**config.mk**
```make
export PLATFORM = ihp-sg13g2
export DESIGN_NAME = game_event_fifo_flat
export DESIGN_NICKNAME = d
export VERILOG_FILES = /design/src/rtl/game_event_fifo_if.sv /design/src/rtl/game_event_fifo.sv /design/src/flat_wrapper.sv
export SDC_FILE = /design/constraint.sdc
export NUM_CORES = 1
export LEC_CHECK = 0
export BUFFER_PORTS_ARGS = -buffer_cell sg13g2_buf_4
export CAP_MARGIN = 20
export CORE_MARGIN = 17
export CORE_UTILIZATION = 38
export CTS_BUF_LIST = sg13g2_buf_8
export DETAILED_ROUTE_END_ITERATION = 8
export GPL_TIMING_DRIVEN = 1
export MAX_ROUTING_LAYER = Metal4
export SLEW_MARGIN = 20
export SYNTH_ARGS = -nofsm -noshare
export SYNTH_HDL_FRONTEND = slang
export SYNTH_SLANG_ARGS = --single-unit
```
**constraint.sdc**
```tcl
create_clock -name clock -period 2.85 [get_ports clock]
set_clock_uncertainty 0.05 [all_clocks]
set_input_delay 0.285 -clock clock [delete_from_list [all_inputs] [get_ports clock]]
set_output_delay 0.285 -clock clock [all_outputs]
set_load 0.01 [all_outputs]
```
**src/rtl/game_event_fifo_if.sv**
```systemverilog
// Consumer-side handshake of the game event FIFO: head event offered with valid, taken with ready.
// A pop happens on any clock edge where ev_valid & ev_ready; while ev_valid is high, ev_data is stable.
interface game_event_fifo_if;
    logic        ev_valid;
    logic        ev_ready;
    logic [13:0] ev_data;

    modport master (output ev_valid, output ev_data, input ev_ready);
    modport slave  (input ev_valid, input ev_data, output ev_ready);
endinterface

```
**src/rtl/game_event_fifo.sv**
```systemverilog
// Captures WINNER/LOSER/GAMEOVER rises from the counter core, tags them with counter value and
// sequence number, and buffers them in a show-ahead FIFO with a one-entry pending slot.
module game_event_fifo #(
    parameter int DEPTH = 8
) (
    input  logic                     clock,
    input  logic                     reset_n,
    input  logic                     WINNER,
    input  logic                     LOSER,
    input  logic                     GAMEOVER,
    input  logic [1:0]               WHO,
    input  logic [3:0]               counter,
    game_event_fifo_if.master        ev,
    output logic [$clog2(DEPTH):0]   level,
    output logic                     overflow,
    output logic [7:0]               drop_count,
    input  logic                     clear_overflow
);
    localparam int AW = $clog2(DEPTH);

    typedef struct packed {
        logic [1:0] typ;
        logic [3:0] cnt;
    } ev_t;

    logic          w_q, l_q, g_q;
    logic          pend_v_q, pend_v_d;
    ev_t           pend_q, pend_d;
    logic [AW:0]   wr_ptr_q, rd_ptr_q;
    logic [7:0]    seq_q;
    logic [7:0]    drop_q, drop_d;
    logic          ovf_q, ovf_d;
    logic [13:0]   mem_q [DEPTH];

    logic          l_rise, w_rise, g_rise, g_legal, g_illegal;
    logic [1:0]    g_typ;
    logic          full, empty, pop, space, wr_en;
    logic [3:0]    cand_v;
    ev_t           cand [4];
    ev_t           first, second;
    logic [2:0]    n_cand, n_drop;
    logic [8:0]    drop_sum;

    assign l_rise    = LOSER & ~l_q;
    assign w_rise    = WINNER & ~w_q;
    assign g_rise    = GAMEOVER & ~g_q;
    assign g_legal   = g_rise & ((WHO == 2'b01) || (WHO == 2'b10));
    assign g_illegal = g_rise & ~g_legal;
    assign g_typ     = (WHO == 2'b10) ? 2'b11 : 2'b10;

    assign empty = (wr_ptr_q == rd_ptr_q);
    assign full  = (wr_ptr_q[AW-1:0] == rd_ptr_q[AW-1:0]) && (wr_ptr_q[AW] != rd_ptr_q[AW]);
    assign pop   = ~empty & ev.ev_ready;
    assign space = ~full | pop;

    assign ev.ev_valid = ~empty;
    assign ev.ev_data  = mem_q[rd_ptr_q[AW-1:0]];
    assign level       = wr_ptr_q - rd_ptr_q;
    assign overflow    = ovf_q;
    assign drop_count  = drop_q;

    // Candidates in priority order: pending slot, LOSER, WINNER, legal GAMEOVER.
    always_comb begin
        cand_v  = {g_legal, w_rise, l_rise, pend_v_q};
        cand[0] = pend_q;
        cand[1] = {2'b00, counter};
        cand[2] = {2'b01, counter};
        cand[3] = {g_typ, counter};
        first   = '0;
        second  = '0;
        n_cand  = '0;
        for (int i = 0; i < 4; i++) begin
            if (cand_v[i]) begin
                if (n_cand == 3'd0) first = cand[i];
                else if (n_cand == 3'd1) second = cand[i];
                n_cand = n_cand + 3'd1;
            end
        end

        wr_en    = 1'b0;
        pend_v_d = 1'b0;
        pend_d   = '0;
        n_drop   = '0;
        if (space) begin
            wr_en    = (n_cand != 3'd0);
            pend_v_d = (n_cand >= 3'd2);
            pend_d   = second;
            n_drop   = (n_cand > 3'd2) ? (n_cand - 3'd2) : 3'd0;
        end else begin
            // Blocked: the oldest candidate parks (or stays) in the pending slot.
            pend_v_d = (n_cand != 3'd0);
            pend_d   = first;
            n_drop   = (n_cand > 3'd1) ? (n_cand - 3'd1) : 3'd0;
        end
        n_drop = n_drop + {2'b00, g_illegal};

        drop_sum = {1'b0, drop_q} + {6'b000000, n_drop};
        if (clear_overflow) begin
            drop_d = '0;
            ovf_d  = 1'b0;
        end else begin
            drop_d = drop_sum[8] ? 8'hFF : drop_sum[7:0];
            ovf_d  = ovf_q | (n_drop != 3'd0);
        end
    end

    always_ff @(posedge clock or negedge reset_n) begin
        if (!reset_n) begin
            w_q      <= 1'b0;
            l_q      <= 1'b0;
            g_q      <= 1'b0;
            pend_v_q <= 1'b0;
            pend_q   <= '0;
            wr_ptr_q <= '0;
            rd_ptr_q <= '0;
            seq_q    <= '0;
            drop_q   <= '0;
            ovf_q    <= 1'b0;
        end else begin
            w_q      <= WINNER;
            l_q      <= LOSER;
            g_q      <= GAMEOVER;
            pend_v_q <= pend_v_d;
            pend_q   <= pend_d;
            drop_q   <= drop_d;
            ovf_q    <= ovf_d;
            if (wr_en) begin
                wr_ptr_q <= wr_ptr_q + 1'b1;
                seq_q    <= seq_q + 8'd1;
            end
            if (pop) rd_ptr_q <= rd_ptr_q + 1'b1;
        end
    end

    // Storage carries no reset; entries are only observable once written.
    always_ff @(posedge clock) begin
        if (wr_en) mem_q[wr_ptr_q[AW-1:0]] <= {first.typ, first.cnt, seq_q};
    end
endmodule

```
**src/flat_wrapper.sv**
```systemverilog
// flat-port wrapper written by rule: the top's interface ports become plain ports
module game_event_fifo_flat 
#(
    parameter int DEPTH = 8
)
  (clock, reset_n, WINNER, LOSER, GAMEOVER, WHO, counter, level, overflow, drop_count, clear_overflow, ev_ev_valid, ev_ev_data, ev_ev_ready);
  game_event_fifo_if ev_i ();
  input  logic clock;
  input  logic reset_n;
  input  logic WINNER;
  input  logic LOSER;
  input  logic GAMEOVER;
  input  logic [1:0] WHO;
  input  logic [3:0] counter;
  output logic [$clog2(DEPTH):0] level;
  output logic overflow;
  output logic [7:0] drop_count;
  input  logic clear_overflow;
  output wire logic [$bits(ev_i.ev_valid)-1:0] ev_ev_valid;
  output wire logic [$bits(ev_i.ev_data)-1:0] ev_ev_data;
  input wire logic [$bits(ev_i.ev_ready)-1:0] ev_ev_ready;
  assign ev_ev_valid = ev_i.ev_valid;
  assign ev_ev_data = ev_i.ev_data;
  assign ev_i.ev_ready = ev_ev_ready;
  game_event_fifo #(.DEPTH(DEPTH)) u_core (.clock(clock), .reset_n(reset_n), .WINNER(WINNER), .LOSER(LOSER), .GAMEOVER(GAMEOVER), .WHO(WHO), .counter(counter), .ev(ev_i), .level(level), .overflow(overflow), .drop_count(drop_count), .clear_overflow(clear_overflow));
endmodule
```
* Yosys cells after proc, flatten, opt, wreduce, memory -nomap -nowiden
Memories as Yosys holds them, arrays and structs flattened. Cells that the tools add are included.
Word-level totals: memory bits (writable) 112, input port bits 13, word-level logic and storage cells 87, flip-flop bits (word level) 35, memories 1
Memories:
- u_core.mem_q | words 8, bits a word 14, read ports 1, clocked after memory_dff 0, write ports 1, RTL line game_event_fifo.sv:33 | logic [13:0] mem_q [DEPTH];
Cells by class: reductions and logical operators 7, add/subtract/negate cells 11, multiplexer cells 32, equal/unequal tests 8, bitwise logic cells 14, order comparisons 3
Operators with widths (number):
- 6-bit two-way mux | 16
- 3-bit two-way mux | 6
- 8-bit two-way mux | 2
- 8-bit by 3-bit adder with 9-bit output | 1
- 3-bit logical NOT | 3
- 4-bit by 1-bit adder with 4-bit output, second input constant | 2
- 8-bit by 1-bit adder with 8-bit output, second input constant | 1
- 1-bit two-way mux | 7
- 3-bit by 1-bit adder with 3-bit output, second input constant | 2
- 1-bit bitwise AND | 6
- 3-bit by 1-bit == test with 1-bit output, second input constant | 2
- 1-bit NOT | 6
- 3-bit nonzero test | 2
- 4-bit == test | 1
- 4-bit two-way mux | 1
- 4-bit subtractor | 1
- 3-bit by 1-bit adder with 3-bit output | 1
- 3-bit == test | 1
- 3-bit by 2-bit greater-or-equal comparator with 1-bit output, second input constant | 1
- 3-bit by 1-bit > comparator with 1-bit output, second input constant | 1
- 3-bit by 2-bit > comparator with 1-bit output, second input constant | 1
- 3-bit by 1-bit subtractor with 3-bit output, second input constant | 1
- 3-bit by 2-bit subtractor with 3-bit output, second input constant | 1
- 1-bit by 1-bit adder with 2-bit output, second input constant | 1
- other kinds (7) | 8

* Longest topological paths before layout
Gate-level depths: netlist of run 1.
depth after elaboration 14, depth in mapped cells 11, depth with buffers taken out 8

* Worst setup path after synthesis of run 1
OpenSTA, ideal clock, no wires.
path type register to register, start point register u_core.rd_ptr_q[2], end point register u_core.drop_q[5], in the netlist u_core.drop_count[5], data required time 2.678 ns, clock period less this slack 1.619 ns, buffers on the path 2, arrival time 1.447 ns, path slack 1.231 ns, setup time 0.122 ns, stages on the path, launching flop included 11, path through dfrbpq_1 > buf_8 > xnor2_1 > and3_1 > buf_4 > a221oi_1 > a21o_1 > nor2_1 > a21oi_2 > o21ai_1 > mux2_1
On the way: longest elaborated chain between the ends 9, elaborated cells between the ends (all ways) 12, those cells by class 2 x add/sub; 2 x eq/ne; 3 x mux; 4 x bitwise; 1 x reduce/logical
RTL lines:
- start: declaration | RTL line game_event_fifo.sv:29 | logic [AW:0] wr_ptr_q, rd_ptr_q;
- start signal: assignment | RTL line game_event_fifo.sv:131 | if (pop) rd_ptr_q <= rd_ptr_q + 1'b1;
- 4-bit == test or 3-bit == test (tied branches) | RTL line game_event_fifo.sv:51, game_event_fifo.sv:52
- 1-bit NOT or 1-bit logical AND (tied branches) | RTL line game_event_fifo.sv:53, game_event_fifo.sv:52
- 1-bit bitwise AND or 1-bit NOT (tied branches) | RTL line game_event_fifo.sv:53, game_event_fifo.sv:54
- 1-bit bitwise OR (*) | RTL line game_event_fifo.sv:54 | assign space = ~full | pop;
- 3-bit two-way mux (*) | RTL line game_event_fifo.sv:84 | if (space) begin
- 3-bit by 1-bit adder with 3-bit output (*) | RTL line game_event_fifo.sv:95 | n_drop = n_drop + {2'b00, g_illegal};
- 8-bit by 3-bit adder with 9-bit output (*) | RTL line game_event_fifo.sv:97 | drop_sum = {1'b0, drop_q} + {6'b000000, n_drop};
- 8-bit two-way mux (*) | RTL line game_event_fifo.sv:102 | drop_d = drop_sum[8] ? 8'hFF : drop_sum[7:0];
- 8-bit two-way mux (*) | RTL line game_event_fifo.sv:98 | if (clear_overflow) begin
- net u_core.drop_d[5] | RTL line game_event_fifo.sv:31 | logic [7:0] drop_q, drop_d;
- end signal: assignment | RTL line game_event_fifo.sv:125 | drop_q <= drop_d;
- end: declaration | RTL line game_event_fifo.sv:31
The timed path passes the listed nets; every way through them passes the cells marked *. A chain may end at the register's enable or synchronous reset.

* Final worst setup path of run 1
start point register u_core.rd_ptr_q[0], end point output port ev_ev_data[13]
On the way: longest elaborated chain between the ends 1
RTL lines:
- memory 8 x 14 bit
- end: declaration | RTL line flat_wrapper.sv:20 | output wire logic [$bits(ev_i.ev_data)-1:0] ev_ev_data;
Every way passes these cells.

==> flow_summary_export.csv, run 1 <==
group,metric,value,unit
route,drtIter0Drc,242,
power,p_leak,1210,nW
yosys,ys_seq_area_frac,0.547,
floorplanning,tapCellCount,0,
critical_path,cp-startpoint,"u_core.rd_ptr_q[0]",
route,vias_per_cell,5.82,
timing,maxSlewHeadroom,0.812,
timing,setup_viol,0,
critical_path,cp.arrival,2.09,ns
floorplanning,die_y,220,µm
global_route,antenna_found_initial,0,
clocking,cts_made_buffers,49,
floorplanning,rows,48,
route,ant_nets,0,
cells_and_area,fin_nets,880,
status,violations,"fanout limit",
global_route,grt_pass1_vias,5504,
min_path,hp-start,"clear_overflow",
yosys,synth_top_area_cell,"dfrbpq_1",
cells_and_area,antennaDiodeCount,0,
floorplanning,io_pins,41,
timing,tightest_slew,0.471,ns
floorplanning,start_util,0.390,
clocking,cts_hold_buf,0,
clocking,cts_tree,"done",
global_route,track_usage,0.0864,
place,globalplace.congestion,0.579,
critical_path,worstSetupPathType,"flop to output pin",
yosys,yosysMostFrequentCell,"dfrbpq_1",
yosys,netlist_instances,654,
global_route,grt_pass1_wl,35.1,mm
critical_path,crit_path_start_kind,"flop",
clocking,cts_setup_buffers,0,
timing,setup_tns,0,ns
timing,drv_fanout,1,
clocking,cts_root_buffer,"buf_8",
cells_and_area,area_growth,20.2,%
status,status,"finished, violations left",
cells_and_area,drive_above_1_share,0.108,
place,dp_hpwl,16.1,mm
critical_path,end_kind,"output pin",
yosys,synthTopCellsByCount,"dfrbpq_1, nand2_1, o21ai_1",
power,peakVddDrop,4180,µV
run,maxCapViolations,0,
cells_and_area,final_cell_area,0.0158,mm²
place,portBuffers,40,
clocking,cts.repair.resized,0,
route,route.detailed.drc,0,
global_route,gr-total-overflow,0,
timing,rsz0062_at_grt,"no",
timing,period_minus_slack,2.42,ns
route,finalWirelength,22.1,mm
yosys,netlist_top_cells_area,"dfrbpq_1, mux2_1, mux4_1",
timing,fmax,413,MHz
critical_path,r2r_start,"u_core.rd_ptr_q[1]",
floorplanning,die_w,220,µm
place,placed_area,0.0145,mm²
route,wl_per_cell,25.2,µm
clocking,htree_num_levels,5,
floorplanning,die-area,0.0484,mm²
global_route,grt_max_degree,17,
timing,finalHoldViolCount,0,
cells_and_area,utilization,0.469,
timing,post-route-period-util,0.850,
clocking,cts_num_sinks,147,
route,vias,5114,
floorplanning,core,0.0337,mm²
clocking,clock_path_buffers,3,
yosys,syn-cell-area,0.0132,mm²
clocking,worstSkewPairLatency,0.30,ns
route,dr.pass1.iters,4,
power,p_per_area,533,mW/mm²
yosys,ys_types,32,
yosys,ys_ff_latch,147,
power,power,8.42,mW
yosys,yosys_most_used_dff,"dfrbpq_1",
critical_path,crit_fanout,8,
yosys,synth_top_area_share,0.547,
min_path,worstHoldPathType,"input port to flop",
yosys,ys_warn_count,1,
critical_path,cp.required,2.52,ns
yosys,synth_area_per_cell,20.1,µm²
timing,finalMaxSlewViolations,0,
clocking,path_clk_slew,0.03,ns
-- flip-flops by register name, indices dropped and copies added (netlist names) --
| signal | flops |
|---|---|
| u_core.seq_q | 8 |
| u_core.pend_v_q | 1 |
| u_core.g_q | 1 |
| u_core.overflow | 1 |
| u_core.w_q | 1 |
| u_core.drop_count | 8 |
| u_core.wr_ptr_q | 4 |
| u_core.mem_q | 112 |
| u_core.cand | 6 |
| u_core.l_q | 1 |
| u_core.rd_ptr_q | 4 |
-- cells by family after synthesis --
group,synth area share
AO/OA/AOI/OAI,0.0975
multiplexers,0.168
XOR/XNOR,0.0320
AND/OR/NAND/NOR,0.112
flip-flops,0.547
buffers and inverters,0.0422
other,0.000552
-- metrics by stage --
step,cells,worst slack (ns),hold WS [ns]
floorplan,765,1.23,0.210
global placement,813,0.718,0.216
detailed placement,813,0.670,0.223
CTS,875,0.380,0.00250
global route,878,0.291,0.0378
finish,878,0.429,0.0714
-- worst paths after layout --
| kind | slack (ns) | cells after the start | endpoint |
|---|---|---|---|
| worst max-delay path | 0.43 | 6 | ev_ev_data[13] |
| worst min-delay path | 0.07 | 2 | u_core.drop_count[7] |
| worst max register to register | 0.78 | 9 | u_core.mem_q[3][7] |
| worst min register to register | 0.23 | 1 | u_core.seq_q[7] |
| max in group asynchronous | 2.28 | 2 | u_core.l_q |
| min in group asynchronous | 0.16 | 1 | u_core.wr_ptr_q[1] |
-- area by class of cell --
type	instances	area, µm²
clock inverters	13	70.8
fillers	1952	17900
flip-flops and latches	147	7200
tie cells	112	813
clock buffers	49	1160
multi-input cells	434	5390
repair buffers	104	1070
inverters	19	103
-- metal layers --
metal	GRT usage	part of all wire	vias up	wire length [µm]
Metal5	-	0	-	0
Metal4	0	0.010	0	223
Metal2	0.147	0.54	2289	11900
Metal1	-	-	2766	-
Metal3	0.107	0.45	59	10000
-- power by group --
part | internal (mW) | switching [mW]
registers | 3.83 | 0.289
logic | 1.31 | 1.05
clock network | 1.27 | 0.658
total | 6.42 | 2.00
-- critical path, stage by stage, from the launching register on --
cell	delay [ns]
dfrbpq_1	0.18
buf_1	0.26
buf_1	0.35
buf_1	0.38
mux4_1	0.32
mux2_1	0.17
buf_4	0.10
-- placed cells by master (no fill, tap or decap) --
cell,Yosys,final
dfrbpq_1,147,147
tiehi,1,112
nand2_1,94,94
o21ai_1,90,90
mux2_1,63,63
buf_1,36,61
buf_8,1,49
buf_4,4,40
inv_1,19,32
mux4_1,28,28
nor2_1,25,25
xnor2_1,23,23
a21oi_1,20,20
nand3_1,14,14
nor3_1,10,10
nor2b_1,9,9
and2_1,7,7
a21o_1,7,7
xor2_1,6,6
a221oi_1,6,6
nand4_1,6,6
a22oi_1,6,6
nand2b_1,5,5
and3_1,3,3
a21oi_2,3,3
dlygate4sd3_1,0,3
or2_1,2,2
nand2_2,2,2
nor4_1,2,2
nor2_2,1,1
and4_1,1,1
or4_1,1,1
Note: power is estimated with default switching activity, not from simulation.
==> run 2: changes to the inputs <==
--- a/config.mk
+++ b/config.mk
@@ -5,6 +5,7 @@
 export SDC_FILE = /design/constraint.sdc
 export NUM_CORES = 1
 export LEC_CHECK = 0
+export ABC_AREA = 1
 export BUFFER_PORTS_ARGS = -buffer_cell sg13g2_buf_4
 export CAP_MARGIN = 20
 export CORE_MARGIN = 17
==> constraint.sdc (replaced) <==
create_clock -name clock -period 2.02 [get_ports clock]
set_clock_uncertainty 0.05 [all_clocks]
set_input_delay 0.202 -clock clock [delete_from_list [all_inputs] [get_ports clock]]
set_output_delay 0.202 -clock clock [all_outputs]
set_load 0.01 [all_outputs]
==> run 2 against run 1 <==
  * The flow still finishes with violations (fanout limit)
  * Final cell count is 16% higher
  * Worst hold slack worse by 0.017 ns
  * Flip-flop and latch count stayed put
  * Register-to-register slack worse by 0.65 ns
==> flow_summary_export.csv, run 2 <==
group,metric,value,unit
timing,finalHoldViolCount,0,
clocking,clock_path_buffers,3,
run,maxCapViolations,0,
yosys,syn-cell-area,0.0127,mm²
place,dp_hpwl,17.2,mm
timing,fmax,513,MHz
global_route,gr-total-overflow,0,
route,metal2Wirelength,12.0,mm
timing,setup_tns,0,ns
clocking,cts_num_sinks,147,
route,finalWirelength,23.1,mm
global_route,grt_max_degree,17,
critical_path,cp.required,2.15,ns
timing,finalMaxSlewViolations,0,
cells_and_area,largest_reg_flops,112,
yosys,netlist_instances,754,
clocking,htree_num_levels,5,
min_path,worstHoldPathType,"input port to async pin",
status,status,"finished, violations left",
floorplanning,die_y,217,µm
timing,tightest_slew,0.427,ns
yosys,ys_types,32,
critical_path,end_kind,"flop",
place,globalplace.congestion,0.585,
critical_path,crit_fanout,5,
route,wl_metal3,10.4,mm
cells_and_area,antennaDiodeCount,0,
global_route,grt_pass1_vias,5719,
route,wl_per_cell,22.7,µm
critical_path,worstSetupPathType,"input port to flop",
timing,post-route-period-util,0.965,
floorplanning,io_pins,41,
clocking,path_clk_slew,0.03,ns
global_route,track_usage,0.0903,
power,p_int,8.91,mW
yosys,ys_warn_count,1,
clocking,cts_made_buffers,49,
global_route,grt_pass1_wl,35.9,mm
floorplanning,die-area,0.0469,mm²
clocking,cts_root_buffer,"buf_8",
power,p_seq_frac,0.487,
yosys,netlist_top_cells_area,"dfrbpq_1, o21ai_1, nand2_1",
cells_and_area,fin_nets,1017,
power,p_leak,1130,nW
cells_and_area,final_common_cell,"dfrbpq_1",
power,power_frac_clock,0.221,
power,combPwrFrac,0.292,
power,power,12.3,mW
timing,setup_viol,0,
cells_and_area,final_cell_mix,"dfrbpq_1, nand2_1, o21ai_1",
cells_and_area,fin_cells,1015,
yosys,synth_area_per_cell,16.8,µm²
timing,period_minus_slack,1.95,ns
floorplanning,start_util,0.392,
yosys,ys_ff_latch,147,
power,switchingPower,3.38,mW
place,dp_cells,939,
floorplanning,tapCellCount,0,
route,wl_metal4,637,µm
power,p_per_area,782,mW/mm²
critical_path,cp-startpoint,"WINNER",
floorplanning,die_w,217,µm
route,dr.pass1.iters,4,
global_route,antenna_found_initial,0,
clocking,cts_tree,"done",
yosys,synth_top_area_cell,"dfrbpq_1",
timing,worst_hold_slack,0.0547,ns
timing,rsz0062_at_grt,"yes",
cells_and_area,utilization,0.486,
critical_path,r2r_start,"u_core.wr_ptr_q[2]",
timing,drv_fanout,1,
floorplanning,rows,47,
yosys,ys_seq_area_frac,0.569,
yosys,synthTopCellsByCount,"dfrbpq_1, nand2_1, o21ai_1",
floorplanning,core,0.0323,mm²
cells_and_area,area_growth,24.1,%
yosys,synth_top_area_share,0.569,
route,ant_nets,0,
status,violations,"fanout limit",
route,route.detailed.drc,0,
clocking,worstSkewPairLatency,0.30,ns
cells_and_area,drive_above_1_share,0.150,
route,drtIter0Drc,225,
route,vias,5610,
yosys,yosysMostFrequentCell,"dfrbpq_1",
timing,maxSlewHeadroom,0.830,
power,peakVddDrop,7590,µV
route,vias_per_cell,5.53,
critical_path,crit_path_start_kind,"input port",
power,power_switching_share,0.275,
critical_path,cp.arrival,2.08,ns
yosys,yosys_most_used_dff,"dfrbpq_1",
place,portBuffers,40,
run 2: changes by cell type after synthesis, sizes merged, moves of 28 or more:
cell   change
a21oi     +33
inv       +40
mux2      -55
mux4      -28
nand2     +40
nor2      +29
o21ai     +29
run 2: final cells by class:
type,instances,area [µm²]
Clock inverter,13,70.8
Timing Repair Buffer,137,1450
Inverter,59,341
Fill cell,1888,16600
Clock buffer,49,1160
Sequential cell,147,7200
Multi-Input combinational cell,498,4680
Tie cell,112,813
run 2: per-layer routing:
metal	vias up	GRT usage	part of all wire
Metal5	-	-	0
Metal4	0	0.000373	0.028
Metal3	100	0.111	0.45
Metal2	2461	0.154	0.52
Metal1	3049	-	-
run 2: repair_timing:
action,CTS,global route
hold buffers,4,0
pin swaps,1,8
endpoints found under the hold margin,4,0
resized for setup,4,14
endpoints found under the setup margin,11,48
setup buffers,2,8
run 2: power groups by stage:
stage	clock [mW]	combinational, mW	sequential, mW
after floorplan	0	2.26	5.88
after global placement	0	3.51	6.00
after detailed placement	0	3.55	6.01
after CTS	2.75	3.60	5.99
after global routing	2.87	4.03	6.08
final	2.72	3.59	5.99
run 2: final timing paths:
check | slack, ns | end | depth (start not counted)
setup / recovery | 0.07 | u_core.drop_count[6] | 18
hold / removal | 0.05 | u_core.seq_q[0] | 1
setup reg to reg | 0.13 | u_core.drop_count[6] | 18
hold reg to reg | 0.23 | u_core.wr_ptr_q[3] | 1
max in group asynchronous | 1.32 | u_core.cand[19] | 4
min in group clock | 0.06 | u_core.cand[19] | 3
run 2: worst max-delay path, cell delays in order:
cell,delay (ns)
dlygate4sd3_1,0.35
buf_4,0.09
nor2b_2,0.15
nand3_1,0.15
nand2_1,0.11
xnor2_1,0.11
nand2_1,0.07
nand3_1,0.08
nand2_2,0.08
nor2b_2,0.09
a21oi_2,0.09
nor2_2,0.10
nand3_1,0.10
buf_4,0.11
nor2_2,0.06
nand2_2,0.06
nor2_2,0.05
nor2_1,0.04
run 2: kinds of logic after synthesis:
logic type	share of synthesized area
other	0.000573
multiplexers	0.0115
flip-flops	0.569
AO/OA/AOI/OAI	0.171
XOR/XNOR	0.0309
buffers and inverters	0.0628
AND/OR/NAND/NOR	0.155
run 2: metrics by stage:
| stage | setup WS [ns] | cell area (µm²) |
|---|---|---|
| global placement | 0.0964 | 14300 |
| floorplan | 0.330 | 13500 |
| global route | -0.0286 | 15700 |
| detailed placement | -0.00784 | 14300 |
| finish | 0.0714 | 15700 |
| CTS | 0.00260 | 15600 |
==> run 3: changes to the inputs <==
--- a/config.mk
+++ b/config.mk
@@ -8,9 +8,9 @@
 export ABC_AREA = 1
 export BUFFER_PORTS_ARGS = -buffer_cell sg13g2_buf_4
 export CAP_MARGIN = 20
+export CORE_ASPECT_RATIO = 1.5
 export CORE_MARGIN = 17
 export CORE_UTILIZATION = 38
-export CTS_BUF_LIST = sg13g2_buf_8
 export DETAILED_ROUTE_END_ITERATION = 8
 export GPL_TIMING_DRIVEN = 1
 export MAX_ROUTING_LAYER = Metal4
==> run 3 against run 2 <==
  * The run still ends with fanout limit unresolved
  * Highest routed layer unchanged
  * Utilization grew 1.2 points
  * Critical path depth shrank 6
  * Maximum frequency grew 3.1%
==> flow_summary_export.csv, run 3 (synthesized netlist as in run 2, its figures left out) <==
group,metric,value,unit
status,status,"finished, violations left",
cells_and_area,utilization,0.498,
floorplanning,die_w,183,µm
route,dr.pass1.iters,4,
clocking,cts_tree,"done",
critical_path,r2r_start,"u_core.wr_ptr_q[2]",
critical_path,critPathMostFrequentCell,"buf_1",
clocking,worstSkewPairLatency,0.37,ns
cells_and_area,fin_nets,1035,
power,peakVddDrop,11300,µV
critical_path,cp-startpoint,"u_core.wr_ptr_q[1]",
floorplanning,rows,58,
critical_path,worstRegToRegCells,17,
clocking,clock_path_buffers,3,
place,dp_hpwl,18.1,mm
critical_path,worstSetupPathType,"flop to output pin",
timing,fmax,529,MHz
clocking,htree_num_levels,5,
clocking,path_clk_slew,0.03,ns
clocking,cts_num_sinks,147,
route,wl_metal3,10.2,mm
critical_path,crit_path_end,"level[1]",
run,maxCapViolations,0,
cells_and_area,multi_input_area,0.00468,mm²
critical_path,worstReg2RegEnd,"u_core.drop_count[6]",
floorplanning,die_y,258,µm
clocking,cts_root_buffer,"buf_8",
timing,period_minus_slack,1.89,ns
cells_and_area,largest_reg_flops,112,
route,ant_nets,0,
cells_and_area,antennaDiodeCount,0,
place,portBuffers,40,
timing,drv_fanout,1,
place,globalplace.congestion,0.590,
floorplanning,core,0.0325,mm²
global_route,grt_pass1_vias,5873,
cells_and_area,fill_cells,1841,
route,vias_per_cell,5.69,
timing,setup_viol,0,
critical_path,crit_path_start_kind,"flop",
critical_path,cp.arrival,1.64,ns
floorplanning,start_util,0.389,
floorplanning,tapCellCount,0,
critical_path,cp.required,1.77,ns
global_route,grt_max_degree,17,
timing,post-route-period-util,0.936,
global_route,gr-total-overflow,0,
cells_and_area,final_cell_mix,"dfrbpq_1, nand2_1, o21ai_1",
cells_and_area,area_growth,28.0,%
clocking,cts_made_buffers,49,
min_path,worstHoldPathType,"input port to flop",
timing,finalMaxSlewViolations,0,
power,power,13.2,mW
timing,finalHoldViolCount,0,
timing,worst_hold_slack,0.0555,ns
route,finalWirelength,24.5,mm
cells_and_area,regArea,0.00721,mm²
cells_and_area,final_common_cell,"dfrbpq_1",
floorplanning,die-area,0.0472,mm²
global_route,track_usage,0.0980,
global_route,grt_pass1_wl,38.2,mm
critical_path,worst-r2r-setup-slack,0.15,ns
route,wl_per_cell,23.7,µm
cells_and_area,fin_cells,1033,
timing,maxSlewHeadroom,0.788,
route,vias,5876,
critical_path,end_kind,"output pin",
critical_path,max_stage_delay,0.22,ns
power,p_per_area,811,mW/mm²
critical_path,crit_fanout,6,
route,metal2Wirelength,13.8,mm
global_route,antenna_found_initial,0,
route,drtIter0Drc,325,
critical_path,cp_cell_sequence,"xor2_1 > buf_1 > buf_1 > buf_1 > buf_1 > buf_1 > buf_1 > buf_1 > buf_1 > buf_1 > xor2_1 > buf_4",
status,violations,"fanout limit",
power,p_leak,1130,nW
timing,tightest_slew,0.532,ns
floorplanning,io_pins,41,
route,wl_metal4,606,µm
place,dp_cells,941,
timing,setup_tns,0,ns
cells_and_area,drive_above_1_share,0.146,
critical_path,slowest_stage,"dfrbpq_2",
route,route.detailed.drc,0,
==> run 3: changes by cell type in the layout (fill, tap and decap cells not counted), sizes merged <==
cell	before	now
buf	182	195
dlygate4sd3	4	9
==> run 3: final cells by class <==
type / count / area share
clock buffer: 49 / 0.0928
clock inverter: 13 / 0.00437
inverter: 59 / 0.0208
multi-input combinational: 498 / 0.289
sequential: 147 / 0.445
tie: 112 / 0.0502
timing repair buffer: 155 / 0.0985
==> run 3: worst max-delay path: cells and delay by family (launching register included) <==
family | cells | cell delay [ns]
XOR/XNOR | 2 | 0.30
buffers and inverters | 10 | 0.75
flip-flops | 1 | 0.22
==> run 3: worst min path at each step <==
| stage | from | end | slack [ns] | depth (start not counted) |
|---|---|---|---|---|
| 5_1_grt | ev_ev_ready | u_core.rd_ptr_q[0] | 0.04 | 3 |
| 2_1_floorplan | GAMEOVER | u_core.g_q | 0.18 | 0 |
| 4_1_cts | ev_ev_ready | u_core.rd_ptr_q[0] | 0.03 | 3 |
| 6_report | ev_ev_ready | u_core.rd_ptr_q[0] | 0.06 | 3 |
| 3_5_place_dp | u_core.seq_q[2] | u_core.seq_q[2] | 0.23 | 1 |
| 3_3_place_gp | u_core.seq_q[2] | u_core.seq_q[2] | 0.22 | 1 |
==> run 3: power breakdown <==
part | internal [mW] | total (mW) | switching (mW)
logic | 1.59 | 3.75 | 2.16
clock network | 2.36 | 3.40 | 1.04
registers | 5.59 | 6.00 | 0.408
==> run 3: layer usage <==
metal   vias up  track usage  part of all wire
Metal3      114        0.105              0.41
Metal1     3089            -                 -
Metal4        0    0.0000952             0.025
Metal2     2673        0.187              0.56
Metal5        -            -                 0
==> run 3: what timing repair did <==
action	in CTS	in global routing
endpoints found under the hold margin	13	0
setup buffers	2	19
resized for setup	0	19
endpoints found under the setup margin	6	79
pin swaps	1	9
hold buffers	9	0
gates cloned	0	0
==> run 3: stage by stage <==
step	setup slack (ns)	cell area (µm²)
5_1_grt	-0.0347	16200
3_5_place_dp	-0.00419	14300
4_1_cts	0.00316	16000
3_3_place_gp	0.0327	14300
2_1_floorplan	0.330	13500
6_report	0.130	16200
